`src/rtl/lifo_stack_v2.sv`:
```
// ============================================================================
// Module   : lifo_stack_v2
// Brief    : Parametrised LIFO stack with occupancy, full/empty, sticky
//            overflow/underflow flags and a saturating or circular push mode.
//            Optional high-water mark register enabled by macro LIFO_HWM_EN.
// Revision : 2.0
// ============================================================================
`default_nettype none

module lifo_stack_v2 #(
  parameter int DATA_W   = 18,
  parameter int ADDR_W   = 4,
  parameter int CIRCULAR = 0
) (
  input  logic              clk,
  input  logic              reset,
  input  logic              clear,
  input  logic              err_clr,
  input  logic              push,
  input  logic              pop,
  input  logic [DATA_W-1:0] data_in,
  output logic [DATA_W-1:0] data_out,
  output logic              out_valid,
  output logic [DATA_W-1:0] tos,
  output logic [ADDR_W:0]   count,
  output logic              empty,
  output logic              full,
  output logic              overflow,
  output logic              underflow,
  output logic [ADDR_W:0]   hwm
);

  localparam int                c_DEPTH     = 2**ADDR_W;
  localparam logic [ADDR_W:0]   c_DEPTH_CNT = (ADDR_W+1)'(c_DEPTH);
  localparam logic [ADDR_W-1:0] c_PTR_ONE   = ADDR_W'(1'b1);
  localparam logic [ADDR_W:0]   c_CNT_ONE   = (ADDR_W+1)'(1'b1);

  logic [DATA_W-1:0] r_mem [c_DEPTH];
  logic [ADDR_W-1:0] r_wr_ptr;
  logic [ADDR_W:0]   r_count;
  logic [DATA_W-1:0] r_data_out;
  logic              r_out_valid;
  logic              r_overflow;
  logic              r_underflow;

  logic [ADDR_W-1:0] w_top;
  logic              w_empty;
  logic              w_full;
  logic [ADDR_W-1:0] w_ptr_nxt;
  logic [ADDR_W:0]   w_count_nxt;
  logic              w_mem_we;
  logic [ADDR_W-1:0] w_mem_addr;
  logic              w_pop_ok;
  logic              w_bypass;
  logic              w_ovf_set;
  logic              w_unf_set;

  assign w_top   = r_wr_ptr - c_PTR_ONE;
  assign w_empty = (r_count == '0);
  assign w_full  = (r_count == c_DEPTH_CNT);

  always_comb begin
    w_ptr_nxt   = r_wr_ptr;
    w_count_nxt = r_count;
    w_mem_we    = 1'b0;
    w_mem_addr  = r_wr_ptr;
    w_pop_ok    = 1'b0;
    w_bypass    = 1'b0;
    w_ovf_set   = 1'b0;
    w_unf_set   = 1'b0;
    if (clear) begin
      w_ptr_nxt   = '0;
      w_count_nxt = '0;
    end else begin
      case ({push, pop})
        2'b10: begin
          if (!w_full) begin
            w_mem_we    = 1'b1;
            w_ptr_nxt   = r_wr_ptr + c_PTR_ONE;
            w_count_nxt = r_count + c_CNT_ONE;
          end else begin
            w_ovf_set = 1'b1;
            // Circular mode overwrites the oldest slot; count stays at DEPTH.
            if (CIRCULAR != 0) begin
              w_mem_we  = 1'b1;
              w_ptr_nxt = r_wr_ptr + c_PTR_ONE;
            end
          end
        end
        2'b01: begin
          if (!w_empty) begin
            w_pop_ok    = 1'b1;
            w_ptr_nxt   = w_top;
            w_count_nxt = r_count - c_CNT_ONE;
          end else begin
            w_unf_set = 1'b1;
          end
        end
        2'b11: begin
          // Simultaneous push/pop replaces the top word, or bypasses when empty.
          if (!w_empty) begin
            w_pop_ok   = 1'b1;
            w_mem_we   = 1'b1;
            w_mem_addr = w_top;
          end else begin
            w_bypass = 1'b1;
          end
        end
        default: ;
      endcase
    end
  end

  always_ff @(posedge clk) begin
    if (w_mem_we) begin
      r_mem[w_mem_addr] <= data_in;
    end
  end

  always_ff @(posedge clk or negedge reset) begin
    if (!reset) begin
      r_wr_ptr    <= '0;
      r_count     <= '0;
      r_data_out  <= '0;
      r_out_valid <= 1'b0;
      r_overflow  <= 1'b0;
      r_underflow <= 1'b0;
    end else begin
      r_wr_ptr    <= w_ptr_nxt;
      r_count     <= w_count_nxt;
      r_out_valid <= w_pop_ok | w_bypass;
      if (w_pop_ok) begin
        r_data_out <= r_mem[w_top];
      end else if (w_bypass) begin
        r_data_out <= data_in;
      end
      if (clear) begin
        r_overflow  <= 1'b0;
        r_underflow <= 1'b0;
      end else begin
        // A flag raised in the same cycle as err_clr stays set.
        r_overflow  <= (r_overflow  & ~err_clr) | w_ovf_set;
        r_underflow <= (r_underflow & ~err_clr) | w_unf_set;
      end
    end
  end

`ifdef LIFO_HWM_EN
  logic [ADDR_W:0] r_hwm;

  always_ff @(posedge clk or negedge reset) begin
    if (!reset) begin
      r_hwm <= '0;
    end else if (clear) begin
      r_hwm <= '0;
    end else if (w_count_nxt > r_hwm) begin
      r_hwm <= w_count_nxt;
    end
  end

  assign hwm = r_hwm;
`else
  assign hwm = '0;
`endif

  assign data_out  = r_data_out;
  assign out_valid = r_out_valid;
  assign tos       = w_empty ? '0 : r_mem[w_top];
  assign count     = r_count;
  assign empty     = w_empty;
  assign full      = w_full;
  assign overflow  = r_overflow;
  assign underflow = r_underflow;

endmodule

`default_nettype wire

```
`config.mk`:
```
export PLATFORM = asap7
export DESIGN_NAME = lifo_stack_v2
export DESIGN_NICKNAME = d
export VERILOG_FILES = /design/src/rtl/lifo_stack_v2.sv
export SDC_FILE = /design/constraint.sdc
export NUM_CORES = 1
export LEC_CHECK = 0
export CELL_PAD_IN_SITES_DETAIL_PLACEMENT = 0
export CELL_PAD_IN_SITES_GLOBAL_PLACEMENT = 1
export CORE_UTILIZATION = 45
export CORNER = BC
export DETAILED_ROUTE_END_ITERATION = 6
export DONT_BUFFER_PORTS = 1
export PLACE_DENSITY = 0.86
export SLEW_MARGIN = 30
export SYNTH_ARGS = -nofsm -noshare
export SYNTH_HDL_FRONTEND = slang
export SYNTH_SLANG_ARGS = --single-unit
```
`constraint.sdc`:
```
# times in ps, capacitances in fF
create_clock -name clk -period 300 [get_ports clk]
set_input_delay 60 -clock clk [delete_from_list [all_inputs] [get_ports clk]]
set_output_delay 60 -clock clk [all_outputs]
set_load 3 [all_outputs]
```
`asap7_excerpts/config.mk`:
```
# Some lines of asap7/config.mk
# A value set with ?= is a default, which the design's own settings replace.
export DONT_USE_CELLS          = *x1p*_ASAP7* *xp*_ASAP7*
export DONT_USE_CELLS          += SDF* ICG*
export IO_PLACER_H             ?= M4
export IO_PLACER_V             ?= M5
export MIN_ROUTING_LAYER       ?= M2
export MIN_CLK_ROUTING_LAYER   ?= M4
export MAX_ROUTING_LAYER       ?= M7
```
`asap7_excerpts/tech.lef`:
```
# Some lines of asap7/lef/asap7_tech_1x_201209.lef
LAYER M1
  TYPE ROUTING ;
  DIRECTION VERTICAL ;
  PITCH 0.036 ;
  WIDTH 0.018 ;
END M1
LAYER M2
  TYPE ROUTING ;
  DIRECTION HORIZONTAL ;
  WIDTH 0.018 ;
  PITCH 0.045 0.036 ;
END M2
LAYER M3
  TYPE ROUTING ;
  DIRECTION VERTICAL ;
  PITCH 0.036 ;
  WIDTH 0.018 ;
END M3
LAYER M4
  TYPE ROUTING ;
  DIRECTION HORIZONTAL ;
  PITCH 0.048 ;
  WIDTH 0.024 ;
END M4
LAYER M5
  TYPE ROUTING ;
  DIRECTION VERTICAL ;
  PITCH 0.048 ;
  WIDTH 0.024 ;
END M5
LAYER M6
  TYPE ROUTING ;
  DIRECTION HORIZONTAL ;
  PITCH 0.064 ;
  WIDTH 0.032 ;
END M6
LAYER M7
  TYPE ROUTING ;
  DIRECTION VERTICAL ;
  PITCH 0.064 ;
  WIDTH 0.032 ;
  TYPE ROUTING ;
  DIRECTION VERTICAL ;
END M7
# Some lines of asap7/lef/asap7sc7p5t_28_R_1x_220121a.lef
SITE asap7sc7p5t
  CLASS CORE ;
  SIZE 0.054 BY 0.270 ;
END asap7sc7p5t
```
`asap7_excerpts/setRC.tcl`:
```
# Some lines of asap7/setRC.tcl
# kohm/um and fF/um, for estimates until the routed wires are extracted.
set_layer_rc -layer M2 -resistance 4.62311E-02 -capacitance 1.84542E-01
set_layer_rc -layer M3 -resistance 3.63251E-02 -capacitance 1.53955E-01
set_layer_rc -layer M4 -resistance 2.03083E-02 -capacitance 1.89434E-01
set_layer_rc -layer M5 -resistance 1.93005E-02 -capacitance 1.71593E-01
set_layer_rc -layer M6 -resistance 1.18619E-02 -capacitance 1.76146E-01
set_layer_rc -layer M7 -resistance 1.25311E-02 -capacitance 1.47030E-01
set_wire_rc -signal -resistance 3.23151E-02 -capacitance 1.73323E-01
set_wire_rc -clock -resistance 5.13971E-02 -capacitance 1.44549E-01
```
`asap7_excerpts/cells.lib`:
```
/* Parts of the Liberty data used for synthesis and timing (excerpt, values as in the source).
   Cells: for some kinds of gate, the type with the most total area after synthesis (run 1). Some
   cells of the worst setup path after layout (run 1) are included. Some of that path's arcs have
   their delay table, with only the index points near the path's slews and loads. Where several
   tables fit an arc's edges, the slowest sets its delay; tables that set no delay on this path are
   left out. The other tables are samples, cut to their first index points. All files have the units
   and conditions of the first. Other cells, attributes and tables are omitted. */
/* asap7/lib/NLDM/asap7sc7p5t_INVBUF_RVT_FF_nldm_220122.lib.gz */
library (asap7sc7p5t_INVBUF_RVT_FF_nldm_211120) {
  delay_model : table_lookup;
  capacitive_load_unit (1,ff);
  leakage_power_unit : "1pW";
  time_unit : "1ps";
  voltage_unit : "1V";
  input_threshold_pct_fall : 50;
  input_threshold_pct_rise : 50;
  nom_temperature : 0;
  nom_voltage : 0.77;
  output_threshold_pct_fall : 50;
  output_threshold_pct_rise : 50;
  slew_lower_threshold_pct_fall : 10;
  slew_lower_threshold_pct_rise : 10;
  slew_upper_threshold_pct_fall : 90;
  slew_upper_threshold_pct_rise : 90;
  operating_conditions (PVT_0P77V_0C) {
    process : 1;
    temperature : 0;
    voltage : 0.77;
  }
  lu_table_template (delay_template_7x7_x1) {
    variable_1 : input_net_transition;
    variable_2 : total_output_net_capacitance;
  }
  cell (BUFx4f_ASAP7_75t_R) {
    area : 0.11664;
    pin (Y) {
      direction : output;
      function : "A";
      max_capacitance : 184.32;
      timing () {
        related_pin : "A";
        timing_sense : positive_unate;
        timing_type : combinational;
        cell_fall (delay_template_7x7_x1) {
          index_1 ("10, 20");
          index_2 ("2.88, 5.76");
          values ( \
            "14.5053, 16.6978", \
            "17.5658, 19.7144" \
          );
        }
      }
    }
    pin (A) {
      direction : input;
      capacitance : 1.08995;
    }
  }
}
/* asap7/lib/NLDM/asap7sc7p5t_OA_RVT_FF_nldm_211120.lib.gz */
library (asap7sc7p5t_OA_RVT_FF_nldm_211120) {
  lu_table_template (delay_template_7x7_x1) {
    variable_1 : input_net_transition;
    variable_2 : total_output_net_capacitance;
  }
  cell (OA21x2_ASAP7_75t_R) {
    area : 0.10206;
    leakage_power () {
      value : 118.393;
    }
    pin (Y) {
      direction : output;
      function : "(A1 * B) + (A2 * B)";
      max_capacitance : 92.16;
    }
    pin (A1) {
      direction : input;
      capacitance : 0.618357;
    }
    pin (A2) {
      direction : input;
      capacitance : 0.64849;
    }
    pin (B) {
      direction : input;
      capacitance : 0.636321;
    }
  }
  cell (OA222x2_ASAP7_75t_R) {
    area : 0.17496;
    pin (Y) {
      direction : output;
      function : "(A1 * B1 * C1) + (A1 * B1 * C2) + (A1 * B2 * C1) + (A1 * B2 * C2) + (A2 * B1 * C1) + (A2 * B1 * C2) + (A2 * B2 * C1) + (A2 * B2 * C2)";
      max_capacitance : 92.16;
      timing () {
        related_pin : "B2";
        timing_sense : positive_unate;
        timing_type : combinational;
        when : "(A1 * A2 * !B1 * !C1 * C2)";
        cell_fall (delay_template_7x7_x1) {
          index_1 ("5, 10, 20");
          index_2 ("1.44, 2.88");
          values ( \
            "21.4981, 24.2716", \
            "22.6282, 25.4048", \
            "24.9872, 27.7645" \
          );
        }
      }
    }
    pin (A1) {
      direction : input;
      capacitance : 0.652848;
    }
    pin (A2) {
      direction : input;
      capacitance : 0.609361;
    }
    pin (B1) {
      direction : input;
      capacitance : 0.608128;
    }
    pin (B2) {
      direction : input;
      capacitance : 0.56258;
    }
    pin (C1) {
      direction : input;
      capacitance : 0.611638;
    }
    pin (C2) {
      direction : input;
      capacitance : 0.578249;
    }
  }
}
/* asap7/lib/NLDM/asap7sc7p5t_SIMPLE_RVT_FF_nldm_211120.lib.gz */
library (asap7sc7p5t_SIMPLE_RVT_FF_nldm_250407) {
  lu_table_template (delay_template_7x7) {
    variable_1 : input_net_transition;
    variable_2 : total_output_net_capacitance;
  }
  cell (AND2x4_ASAP7_75t_R) {
    area : 0.1458;
    pin (Y) {
      direction : output;
      function : "(A * B)";
      max_capacitance : 184.32;
      timing () {
        related_pin : "B";
        timing_sense : positive_unate;
        timing_type : combinational;
        cell_fall (delay_template_7x7) {
          index_1 ("5, 10, 20");
          index_2 ("2.88, 5.76, 11.52, 23.04");
          values ( \
            "13.4097, 15.6306, 19.4285, 26.3921", \
            "15.0591, 17.2763, 21.0805, 28.056", \
            "18.1853, 20.4022, 24.2237, 31.2055" \
          );
        }
      }
    }
    pin (A) {
      direction : input;
      capacitance : 1.12829;
    }
    pin (B) {
      direction : input;
      capacitance : 1.0873;
    }
  }
  cell (NAND2x1_ASAP7_75t_R) {
    area : 0.08748;
    cell_leakage_power : 73.0228;
    leakage_power () {
      value : 73.0228;
    }
    pin (Y) {
      direction : output;
      function : "(!A) + (!B)";
      max_capacitance : 46.08;
    }
    pin (A) {
      direction : input;
      capacitance : 1.07898;
    }
    pin (B) {
      direction : input;
      capacitance : 1.08055;
    }
  }
  cell (NOR2x2_ASAP7_75t_R) {
    area : 0.1458;
    pin (Y) {
      direction : output;
      function : "(!A * !B)";
      max_capacitance : 92.16;
      timing () {
        related_pin : "B";
        timing_sense : negative_unate;
        timing_type : combinational;
        cell_rise (delay_template_7x7) {
          index_1 ("20, 40");
          index_2 ("1.44, 2.88, 5.76");
          values ( \
            "9.25752, 12.0381, 16.54", \
            "11.6423, 15.2468, 21.14" \
          );
        }
      }
    }
    pin (A) {
      direction : input;
      capacitance : 2.10831;
    }
    pin (B) {
      direction : input;
      capacitance : 2.22658;
    }
  }
}
/* asap7/lib/NLDM/asap7sc7p5t_SEQ_RVT_FF_nldm_220123.lib */
library (asap7sc7p5t_SEQ_RVT_FF_nldm_220123) {
  lu_table_template (delay_template_7x7) {
    variable_1 : input_net_transition;
    variable_2 : total_output_net_capacitance;
  }
  power_lut_template (passive_power_template_7x1) {
    variable_1 : input_transition_time;
  }
  cell (DFFASRHQNx1_ASAP7_75t_R) {
    area : 0.37908;
    pin (QN) {
      direction : output;
      function : "IQN";
      max_capacitance : 46.08;
      timing () {
        related_pin : "CLK";
        timing_sense : non_unate;
        timing_type : rising_edge;
        cell_fall (delay_template_7x7) {
          index_1 ("10, 20");
          index_2 ("0.72, 1.44");
          values ( \
            "38.0546, 41.9779", \
            "40.8568, 44.7739" \
          );
        }
      }
    }
    pin (CLK) {
      direction : input;
      capacitance : 0.503152;
    }
    pin (D) {
      direction : input;
      capacitance : 0.623429;
    }
    pin (RESETN) {
      direction : input;
      capacitance : 0.802909;
    }
    pin (SETN) {
      direction : input;
      capacitance : 1.16446;
    }
    ff (IQN,IQNN) {
      clear : "!SETN";
      clocked_on : "CLK";
      next_state : "!D";
      preset : "!RESETN";
    }
  }
  cell (DFFHQNx1_ASAP7_75t_R) {
    area : 0.2916;
    leakage_power () {
      value : 150.698;
    }
    pin (QN) {
      direction : output;
      function : "IQN";
      max_capacitance : 46.08;
    }
    pin (CLK) {
      direction : input;
      capacitance : 0.52201;
      internal_power () {
        when : "(!D * !QN)";
        fall_power (passive_power_template_7x1) {
          index_1 ("5, 10");
          values ( \
            "0.729938, 0.724046" \
          );
        }
      }
    }
    pin (D) {
      direction : input;
      capacitance : 0.62135;
    }
    ff (IQN,IQNN) {
      clocked_on : "CLK";
      next_state : "!D";
    }
  }
}
```
The excerpt's cells in the synthesized netlist (run 1)
{"cell_type": "DFFHQNx1", "count": 288, "total_area_um2": 83.981}
{"cell_type": "OA21x2", "count": 283, "total_area_um2": 28.883}
{"cell_type": "NAND2x1", "count": 298, "total_area_um2": 26.069}
{"cell_type": "DFFASRHQNx1", "count": 30, "total_area_um2": 11.372}
{"cell_type": "OA222x2", "count": 21, "total_area_um2": 3.674}
{"cell_type": "types not in the excerpt (36)", "count": 641, "total_area_um2": 62.315}
{"cell_type": "all cells", "count": 1561, "total_area_um2": 216.294}

Worst setup path after layout (run 1), arc by arc
With extracted wires. A load is pins plus wire; the timer also models wire resistance, so a delay can differ from the table's value at that load.
{"block": "layout_path_start", "kind": "flip-flop to output port", "launch_clk_at_ps": 64.4}
{"cell_type": "DFFASRHQNx1", "arc": "CLK->QN", "edge_in_out": "rise->fall", "wire_delay_in_ps": 0.0, "input_slew_ps": 14.3, "load_cap_fF": 0.86, "arc_delay_ps": 40.0}
{"cell_type": "BUFx3", "arc": "A->Y", "edge_in_out": "fall->fall", "wire_delay_in_ps": 0.1, "input_slew_ps": 15.1, "load_cap_fF": 6.24, "arc_delay_ps": 19.8}
{"cell_type": "BUFx6f", "arc": "A->Y", "edge_in_out": "fall->fall", "wire_delay_in_ps": 0.6, "input_slew_ps": 14.3, "load_cap_fF": 7.44, "arc_delay_ps": 16.7}
{"cell_type": "AND2x4", "arc": "B->Y", "edge_in_out": "fall->fall", "wire_delay_in_ps": 1.2, "input_slew_ps": 11.1, "load_cap_fF": 2.62, "arc_delay_ps": 15.1}
{"cell_type": "AND2x4", "arc": "B->Y", "edge_in_out": "fall->fall", "wire_delay_in_ps": 0.2, "input_slew_ps": 7.0, "load_cap_fF": 6.08, "arc_delay_ps": 15.8}
{"cell_type": "BUFx4f", "arc": "A->Y", "edge_in_out": "fall->fall", "wire_delay_in_ps": 1.4, "input_slew_ps": 12.6, "load_cap_fF": 4.15, "arc_delay_ps": 16.1}
{"cell_type": "OA222x2", "arc": "B2->Y", "edge_in_out": "fall->fall", "wire_delay_in_ps": 0.2, "input_slew_ps": 9.0, "load_cap_fF": 0.68, "arc_delay_ps": 20.9}
{"cell_type": "OA211x2", "arc": "C->Y", "edge_in_out": "fall->fall", "wire_delay_in_ps": 0.1, "input_slew_ps": 7.8, "load_cap_fF": 0.68, "arc_delay_ps": 26.5}
{"cell_type": "OA33x2", "arc": "B2->Y", "edge_in_out": "fall->fall", "wire_delay_in_ps": 0.1, "input_slew_ps": 9.2, "load_cap_fF": 4.35, "arc_delay_ps": 31.8}
{"cell_type": "NOR2x2", "arc": "B->Y", "edge_in_out": "fall->rise", "wire_delay_in_ps": 1.6, "input_slew_ps": 22.0, "load_cap_fF": 3.34, "arc_delay_ps": 12.9}
{"block": "layout_capture", "arrival_ps": 286.0, "required_time_ps": 240.0, "setup_slack_ps": -46.0}

==> results of run 1 <==
where the power goes:
group,leakage (µW),total [µW],internal (µW),switching (µW)
Sequential,0.0413,2540,2270,270
Combinational,0.109,1960,1060,900
Clock,0.00684,1200,633,563
synthesized netlist by cell type, types with 2 or more instances:
master / n / share of area [%]
NAND2x1: 298 / 12
AO222x2: 24 / 1.9
OR4x1: 13 / 0.61
OA222x2: 21 / 1.7
AOI22x1: 9 / 0.61
XNOR2x2: 7 / 0.52
OA21x2: 283 / 13
OR2x2: 2 / 0.081
AO22x1: 11 / 0.67
AND3x1: 21 / 0.85
NOR2x1: 22 / 0.89
AND4x1: 2 / 0.094
OA33x2: 11 / 0.74
OA31x2: 2 / 0.20
FAx1: 2 / 0.19
DFFASRHQNx1: 30 / 5.3
OAI21x1: 28 / 1.5
AO32x1: 10 / 0.54
OAI22x1: 28 / 1.9
BUFx6f: 13 / 0.88
DFFHQNx1: 288 / 39
AO211x2: 5 / 0.54
AOI21x1: 6 / 0.32
OA22x2: 7 / 0.47
BUFx2: 134 / 4.5
OA211x2: 18 / 0.97
AND2x2: 75 / 3.0
AO221x1: 4 / 0.27
OR3x1: 32 / 1.3
BUFx3: 17 / 0.69
INVx1: 59 / 1.2
AO21x1: 70 / 2.8
cell type report:
class | instances | area (µm²)
well taps | 160 | 4.67
multi-input cells | 1017 | 107
clock buffers | 24 | 6.66
fillers | 2123 | 240
repair buffers | 144 | 14.7
tie cells | 35 | 1.53
inverters | 60 | 2.71
flip-flops and latches | 318 | 95.4
clock inverters | 5 | 0.350
timing repair:
item,4_1_cts,5_1_grt
pin swaps,16,11
gates resized for setup,56,2
hold endpoints to repair,286,1
setup buffers,19,10
gates cloned,3,0
endpoints found under the setup margin,18,72
hold buffers,32,1
kinds of logic after synthesis:
logic type | after synthesis | synth area share [%]
compound gates | 537 | 28.6
simple gates | 470 | 19.2
flops | 318 | 44.1
buf+inv | 224 | 7.30
xor+xnor | 8 | 0.600
fa+ha+maj | 2 | 0.189
other cells | 2 | 0.0404
layer usage:
| layer | track usage [%] | up-vias | routed length, µm | share of wire [%] |
|---|---|---|---|---|
| M2 | 25.7 | 8254 | 1910 | 38 |
| M3 | 20.8 | 971 | 2390 | 47 |
| M4 | 2.73 | 93 | 645 | 13 |
| M1 | - | 5391 | - | - |
| M7 | 0 | - | 0 | 0 |
| M6 | 0 | 0 | 0 | 0 |
| M5 | 1.71 | 0 | 106 | 2.1 |
worst max path at each step:
stage / startpoint / endpoint / slack, ps / cells past startpoint
2_1_floorplan: r_wr_ptr[1]$_DFFE_PN0P_ / tos[3] / 9 / 8
3_3_place_gp: r_wr_ptr[1]$_DFFE_PN0P_ / tos[12] / 5 / 7
3_5_place_dp: r_wr_ptr[1]$_DFFE_PN0P_ / tos[12] / 4 / 7
4_1_cts: r_wr_ptr[1]$_DFFE_PN0P_ / tos[16] / -45 / 9
5_1_grt: r_wr_ptr[1]$_DFFE_PN0P_ / tos[6] / -54 / 9
6_report: r_wr_ptr[1]$_DFFE_PN0P_ / tos[6] / -46 / 9
per-stage QoR:
step	std cells	hold WS, ps	worst slack, ps	power (µW)	TNS (ps)
floorplan	1594	33.5	8.67	4160	0
global placement	1669	34.1	5.17	4340	0
detailed placement	1669	34.5	3.69	4350	0
CTS	1752	0.258	-45.2	5660	-747
global route	1763	0.707	-54.1	5830	-911
finish	1763	5.17	-46.0	5700	-759
flip-flops by register name (all words and copies together) (netlist names):
register   count
r_mem        288
data_out      18
count          5
r_wr_ptr       4
out_valid      1
overflow       1
underflow      1
==> results.toml, run 1 <==
[worst_hold_path]
holdPathStages = 1
hp-class = "in2reg"
min_to = "data_out[1]$_DFFE_PN0P_"
min_from = "data_in[1]"

[sta]
finalHoldViolCount = 0
min_period_over_period_pct = 115
fin_crit_ps = 346
worst_pin_slew_ps = 112
rsz0062_at_grt = "true"
slew_viol_final = 0
finalSetupViolCount = 18
clock.fmax_ghz = 2.89
slew_headroom_pct = 65.1
clock_skew_ps = 8.05
worst_slack_ps = -46.0

[die]
initial_core_util_pct = 45.8
fp.dieH_um = 23.9
rows = 80
num_io_pins = 75
core-area_um2 = 472
die_area_um2 = 572
die_x_um = 23.9

[yosys]
synth-main-ff-cell = "DFFHQNx1"
synth_cells = 1561
async_flop_share_pct = 9.43
synthesis.area_um2 = 216
yosys_warnings = 1
yosys_register_bits = 318
ys_seq_area_share_pct = 44.1
ys_types = 41
avgSynthCellArea_um2 = 0.139

[final_layout]
layout-drive-gt1-share_pct = 40.5
nNetsFinal = 1619
stdcell_area_um2 = 233
final_core_utilization_pct = 49.3
final_common_cell = "NAND2x1"
area_delta_synth_final_pct = 7.57
n_antenna_cell = 0
final_cell_mix = "NAND2x1 (296), DFFHQNx1 (288), OA21x2 (283), AO21x1 (70), BUFx3 (70)"

[detailed_routing]
dr.pass1.iters = 3
via_per_inst = 8.34
post_drt_wl_per_cell_um = 2.87
vias = 14700
dr.first_iter.drc_count = 351
wl_mm = 5.05
route.detailed.drc = 0
drtAntennaViolNets = 0

[clocking]
cts_buffers = 17
htreeDepth = 1
clk_pin_slew_ps = 14
clockRootBuffer = "BUFx8"
cts_tree = "built"
clockBufferDepth = 3
clock-sinks = 318
clk_latency_ps = 69

[power_and_ir_drop]
power.leakage_uw = 0.158
powerDensity_nw_per_um2 = 24500
peakVddDrop_uv = 18600

[placed_design]
numPortBuffers = 0
hpwl_mm = 3.30
finalWeightedCongestion = 0.574
dpl_cell_area_um2 = 218

[global_routing]
grt_start_max_net_pins = 37
first_global_vias = 12800
grt_use_total_pct = 10.4
grt_overflow = 0
grt_pass1_wl_mm = 7.48

[setup_path]
max_stage_delay_ps = 40
worstPathRequired_ps = 240
cpLargestDelayFamily = "compound AO/OA/AOI/OAI gates"
cpMostUsedCell = "AND2x4"
rr_endpoint = "r_mem[13][11]$_DFFE_PP_"
cp-end-kind = "output port"
path_class = "reg2out"
crit_buf_inv = 3
cp.arrival_ps = 286
crit_path_top_delay_cell = "DFFASRHQNx1"
reg2reg_from = "r_wr_ptr[1]$_DFFE_PN0P_"
setup.worst_path.start_class = "flop"
crit_path_max_fanout = 5
ff2ff_path_depth = 11
r2r_slack_ps = 3
path_cells = "BUFx3, BUFx6f, AND2x4, AND2x4, BUFx4f, OA222x2, OA211x2, OA33x2, NOR2x2"

[status]
violations = "setup timing"
outcome = "finished, violations left"

[job]
maxCapViolCount = 0
(Power assumes the default switching activity.)
==> run 2, diff against run 1 <==
Settings changed: SKIP_LAST_GASP set to 1.
==> run 2 against run 1 <==
  * The run still ends with setup timing unresolved
  * Setup slack got worse by 0.44 ps
  * Maximum frequency shrank 0.13%
  * Final area is the same
  * Via count is 0.12% lower
  * Hold slack improved by 0.27 ps
  * Sequential power about the same
  * Power about the same
  * Critical endpoint unchanged
  * Largest cell class unchanged
  * Highest routed layer unchanged
==> results.toml, run 2 (same netlist as run 1, synthesis figures left out) <==
[status]
outcome = "finished, violations left"
violations = "setup timing"

[global_routing]
grt_overflow = 0
grt_start_max_net_pins = 37
grt_pass1_wl_mm = 7.48
first_global_vias = 12800
grt_use_total_pct = 10.4

[final_layout]
area_delta_synth_final_pct = 7.57
final_cell_mix = "NAND2x1 (296), DFFHQNx1 (288), OA21x2 (283), AO21x1 (70), BUFx3 (70)"
nNetsFinal = 1619
fillers = 2123
final_core_utilization_pct = 49.3
largest_reg_flops = 288
largest_register = "r_mem"
layout-drive-gt1-share_pct = 40.5
final_common_cell = "NAND2x1"
instances_no_fill = 1763
stdcell_area_um2 = 233
n_antenna_cell = 0

[die]
core-area_um2 = 472
die_x_um = 23.9
rows = 80
die_area_um2 = 572
initial_core_util_pct = 45.8
num_io_pins = 75
fp.dieH_um = 23.9

[clocking]
cts_buffers = 17
clock-sinks = 318
clockBufferDepth = 3
clk_latency_ps = 68
cts_tree = "built"
clockRootBuffer = "BUFx8"
clk_pin_slew_ps = 14
htreeDepth = 1

[detailed_routing]
dr.first_iter.drc_count = 382
post_drt_wl_per_cell_um = 2.87
wl_mm = 5.06
m4_wirelength_um = 644
m2_length_mm = 1.91
vias = 14700
via_per_inst = 8.33
dr.pass1.iters = 5
drtAntennaViolNets = 0
wl_m3_mm = 2.39
route.detailed.drc = 0

[setup_path]
cpMostUsedCell = "AND2x4"
cpLargestDelayFamily = "compound AO/OA/AOI/OAI gates"
path_class = "reg2out"
ff2ff_path_depth = 11
max_stage_delay_ps = 40
cp.arrival_ps = 286
crit_path_max_fanout = 5
cp_num_cells = 9
setup.worst_path.start_class = "flop"
worstPathRequired_ps = 240
cp-end-kind = "output port"
crit_buf_inv = 3
crit_path_top_delay_cell = "DFFASRHQNx1"
path_cells = "BUFx3, BUFx6f, AND2x4, AND2x4, BUFx4f, OA222x2, OA211x2, OA33x2, NOR2x2"

[sta]
clock_skew_ps = 6.85
min_period_over_period_pct = 115
rsz0062_at_grt = "true"
hold_ws_ps = 5.44
slew_viol_final = 0
slew_headroom_pct = 64.0
tns_ps = -763
finalHoldViolCount = 0
worst_pin_slew_ps = 115
finalSetupViolCount = 18
clock.fmax_ghz = 2.89
fin_crit_ps = 346
worst_slack_ps = -46.4

[worst_hold_path]
hp-class = "in2reg"
holdPathStages = 1

[placed_design]
dpl_cell_area_um2 = 218
hpwl_mm = 3.30
placed_cells = 1669
numPortBuffers = 0
finalWeightedCongestion = 0.574

[power_and_ir_drop]
power.leakage_uw = 0.158
powerDensity_nw_per_um2 = 24500
seq_power_share_pct = 44.6
p_int_uw = 3960
p_clk_share_pct = 21.0
pwr-share-comb_pct = 34.4
switchingPower_uw = 1730
peakVddDrop_uv = 18600
p_sw_share_pct = 30.4

[job]
maxCapViolCount = 0
-- run 2: what timing repair did --
item,CTS,global route
hold buffers,32,1
hold endpoints to repair,286,1
cloned,3,0
setup buffers,19,10
gates resized for setup,55,3
endpoints found under the setup margin,18,72
pin swaps,16,10
-- run 2: final timing paths --
kind / from / end / slack (ps)
setup / recovery: r_wr_ptr[1]$_DFFE_PN0P_ / tos[6] / -46
min in group asynchronous: reset / data_out[3]$_DFFE_PN0P_ / 12
max in group asynchronous: reset / data_out[9]$_DFFE_PN0P_ / 260
hold reg to reg: r_mem[3][17]$_DFFE_PP_ / r_mem[3][17]$_DFFE_PP_ / 35
hold / removal: data_in[1] / data_out[1]$_DFFE_PN0P_ / 5
setup reg to reg: r_wr_ptr[1]$_DFFE_PN0P_ / r_mem[13][11]$_DFFE_PP_ / 3
-- run 2: routing by layer --
layer | GRT usage (%) | share of wire, % | vias to the layer above
M1 | - | - | 5391
M7 | 0 | 0 | -
M6 | 0 | 0 | 0
M5 | 1.71 | 2.1 | 0
M2 | 25.8 | 38 | 8213
M4 | 2.73 | 13 | 94
M3 | 20.8 | 47 | 994
-- run 2: worst reg2reg max path, stage delays in order, from the launching register on --
cell	delay, ps
DFFASRHQNx1	40
BUFx3	19
BUFx3	15
NAND2x1	9
BUFx3	17
OR5x1	40
BUFx3	21
OR3x1	24
AO21x1	21
BUFx6f	19
NAND2x2	46
OA21x2	18
-- run 2: area by class of cell --
cell class,instances,area (µm²),area share (%)
clock inverters,5,0.350,0.150
multi-input cells,1017,107,45.9
flip-flops and latches,318,95.4,41.0
clock buffers,24,6.66,2.86
repair buffers,144,14.7,6.30
inverters,60,2.71,1.17
well taps,160,4.67,2.01
tie cells,35,1.53,0.658
-- run 2: through the flow --
| stage | power (µW) | setup slack [ps] |
|---|---|---|
| CTS | 5660 | -45.2 |
| global placement | 4340 | 5.17 |
| floorplan | 4160 | 8.67 |
| global route | 5830 | -54.1 |
| finish | 5700 | -46.4 |
| detailed placement | 4350 | 3.69 |
-- run 2: power by group through the flow --
stage	combinational [µW]	sequential, µW	clock [µW]
3_3_place_gp	1740	2600	0
5_1_grt	2030	2560	1240
2_1_floorplan	1590	2570	0
3_5_place_dp	1750	2600	0
4_1_cts	1920	2540	1200
6_report	1960	2540	1200
==> run 3, diff against run 2 <==
Settings changed: HOLD_SLACK_MARGIN set to 15.0, MAX_ROUTING_LAYER set to M5.
==> run 3 against run 2 <==
  * The run still ends with setup timing unresolved
  * Clock power shrank 6%
  * Maximum frequency down 0.25%
  * Power fell by 1.0%
  * Die area unchanged
  * Sequential share of layout area hardly changed
  * Critical path depth fell by 1
  * Wire length fell by 0.47%
  * Global-route usage up 3.1 points
  * First-iteration DRC count is 5.8% lower
  * Critical path type unchanged
  * Hold slack better by 13 ps
  * Critical endpoint is now tos[11]
  * Highest routed layer unchanged
  * Flip-flop and latch count unchanged
  * Clock skew up 0.065 ps
==> results.toml, run 3 (same netlist as run 1, synthesis figures left out) <==
[clocking]
clockRootBuffer = "BUFx8"
clockBufferDepth = 3
cts_buffers = 17
clk_pin_slew_ps = 17
cts_tree = "built"
clock-sinks = 318
clk_latency_ps = 67
htreeDepth = 1

[global_routing]
grt_pass1_wl_mm = 7.47
grt_overflow = 0
grt_start_max_net_pins = 37
first_global_vias = 12700
grt_use_total_pct = 13.5

[final_layout]
multi_input_area_um2 = 107
final_cell_mix = "NAND2x1 (295), DFFHQNx1 (288), OA21x2 (283), AO21x1 (70), AND2x2 (65)"
fillers = 2187
nNetsFinal = 1617
instances_no_fill = 1761
seqCellArea_um2 = 95.4
largest_register = "r_mem"
final_common_cell = "NAND2x1"
n_antenna_cell = 0
largest_reg_flops = 288
final_core_utilization_pct = 49.2
layout-drive-gt1-share_pct = 40.4
area_delta_synth_final_pct = 7.46

[setup_path]
max_stage_delay_ps = 53
r2r_slack_ps = 2
worstPathRequired_ps = 240
cp_num_cells = 8
path_cells = "BUFx6f, BUFx12f, AND2x4, AO21x1, AO222x2, NOR2x1, AO32x1, AND2x4"
ff2ff_path_depth = 10
crit_path_max_fanout = 31
cp.arrival_ps = 287
cpLargestDelayFamily = "compound AO/OA/AOI/OAI gates"
rr_endpoint = "r_mem[7][8]$_DFFE_PP_"
crit_path_top_delay_cell = "DFFASRHQNx1"
cpMostUsedCell = "AND2x4"
reg2reg_from = "count[3]$_DFFE_PN0P_"
path_class = "reg2out"
cp-end-kind = "output port"
setup.worst_path.start_class = "flop"
crit_buf_inv = 2

[sta]
slew_viol_final = 0
finalHoldViolCount = 0
min_period_over_period_pct = 116
clock.fmax_ghz = 2.88
hold_ws_ps = 18.1
fin_crit_ps = 347
clock_skew_ps = 6.91
rsz0062_at_grt = "true"
worst_slack_ps = -47.3
slew_headroom_pct = 62.1
finalSetupViolCount = 18
worst_pin_slew_ps = 121

[detailed_routing]
post_drt_wl_per_cell_um = 2.86
via_per_inst = 8.36
route.detailed.drc = 0
wl_mm = 5.03
vias = 14700
drtAntennaViolNets = 0
dr.pass1.iters = 4
dr.first_iter.drc_count = 360

[die]
die_area_um2 = 572
die_x_um = 23.9
core-area_um2 = 472
initial_core_util_pct = 45.8
fp.dieH_um = 23.9
rows = 80
num_io_pins = 75

[power_and_ir_drop]
power.total_uw = 5640
power.leakage_uw = 0.158
peakVddDrop_uv = 16300
powerDensity_nw_per_um2 = 24300

[placed_design]
numPortBuffers = 0
placed_cells = 1671
dpl_worst_slack_ps = 10.1
hpwl_mm = 3.38
finalWeightedCongestion = 0.637

[job]
maxCapViolCount = 0

[status]
outcome = "finished, violations left"
violations = "setup timing"

[worst_hold_path]
hp-class = "in2async"
run 3: per-layer routing:
layer	wire (µm)	vias up	track usage, %
M7	0	-	-
M6	0	0	-
M5	103	0	1.53
M4	545	84	2.08
M3	2420	902	21.2
M2	1960	8348	25.8
M1	-	5387	-
run 3: worst register-to-register path, stage by stage, from the launching register on:
cell         delay [ps]
DFFASRHQNx1          46
AND4x2               25
NAND2x2              13
INVx3                14
OR5x1                42
BUFx3                21
OR3x1                30
AO21x1               23
BUFx6f               19
NAND2x1              39
OA21x2               18
run 3: repair_timing:
item / in CTS / in global routing
hold endpoints to repair: 340 / 0
gates resized for setup: 48 / 22
gates cloned: 4 / 1
setup buffers: 20 / 3
hold buffers: 33 / 0
setup endpoints to repair: 18 / 30
pin swaps: 22 / 19
run 3: through the flow:
stage	area [µm²]	TNS, ps
after floorplan	218	0
after global placement	218	0
after detailed placement	218	0
after CTS	231	-715
after global routing	232	-874
final	232	-769
run 3: layout make-up:
class                   count  share of cell area (%)
well taps                 160                    2.01
multi-input cells        1018                    45.9
clock inverters             2                  0.0627
clock buffers              27                    2.74
tie cells                  35                   0.659
flip-flops and latches    318                    41.0
inverters                  60                    1.16
repair buffers            141                    6.40
run 3: how the worst max path moves through the flow:
stage                            startpoint      end  slack [ps]
floorplan           r_wr_ptr[1]$_DFFE_PN0P_   tos[3]           9
global placement    r_wr_ptr[1]$_DFFE_PN0P_   tos[8]          10
detailed placement  r_wr_ptr[1]$_DFFE_PN0P_   tos[8]          10
CTS                 r_wr_ptr[1]$_DFFE_PN0P_  tos[11]         -42
global route        r_wr_ptr[1]$_DFFE_PN0P_  tos[11]         -55
finish              r_wr_ptr[1]$_DFFE_PN0P_  tos[11]         -47
run 3: power by group:
part,internal (µW),leakage [µW],total (µW),switching (µW)
Clock,582,0.00623,1130,550
Sequential,2270,0.0413,2550,273
Combinational,1050,0.110,1960,904
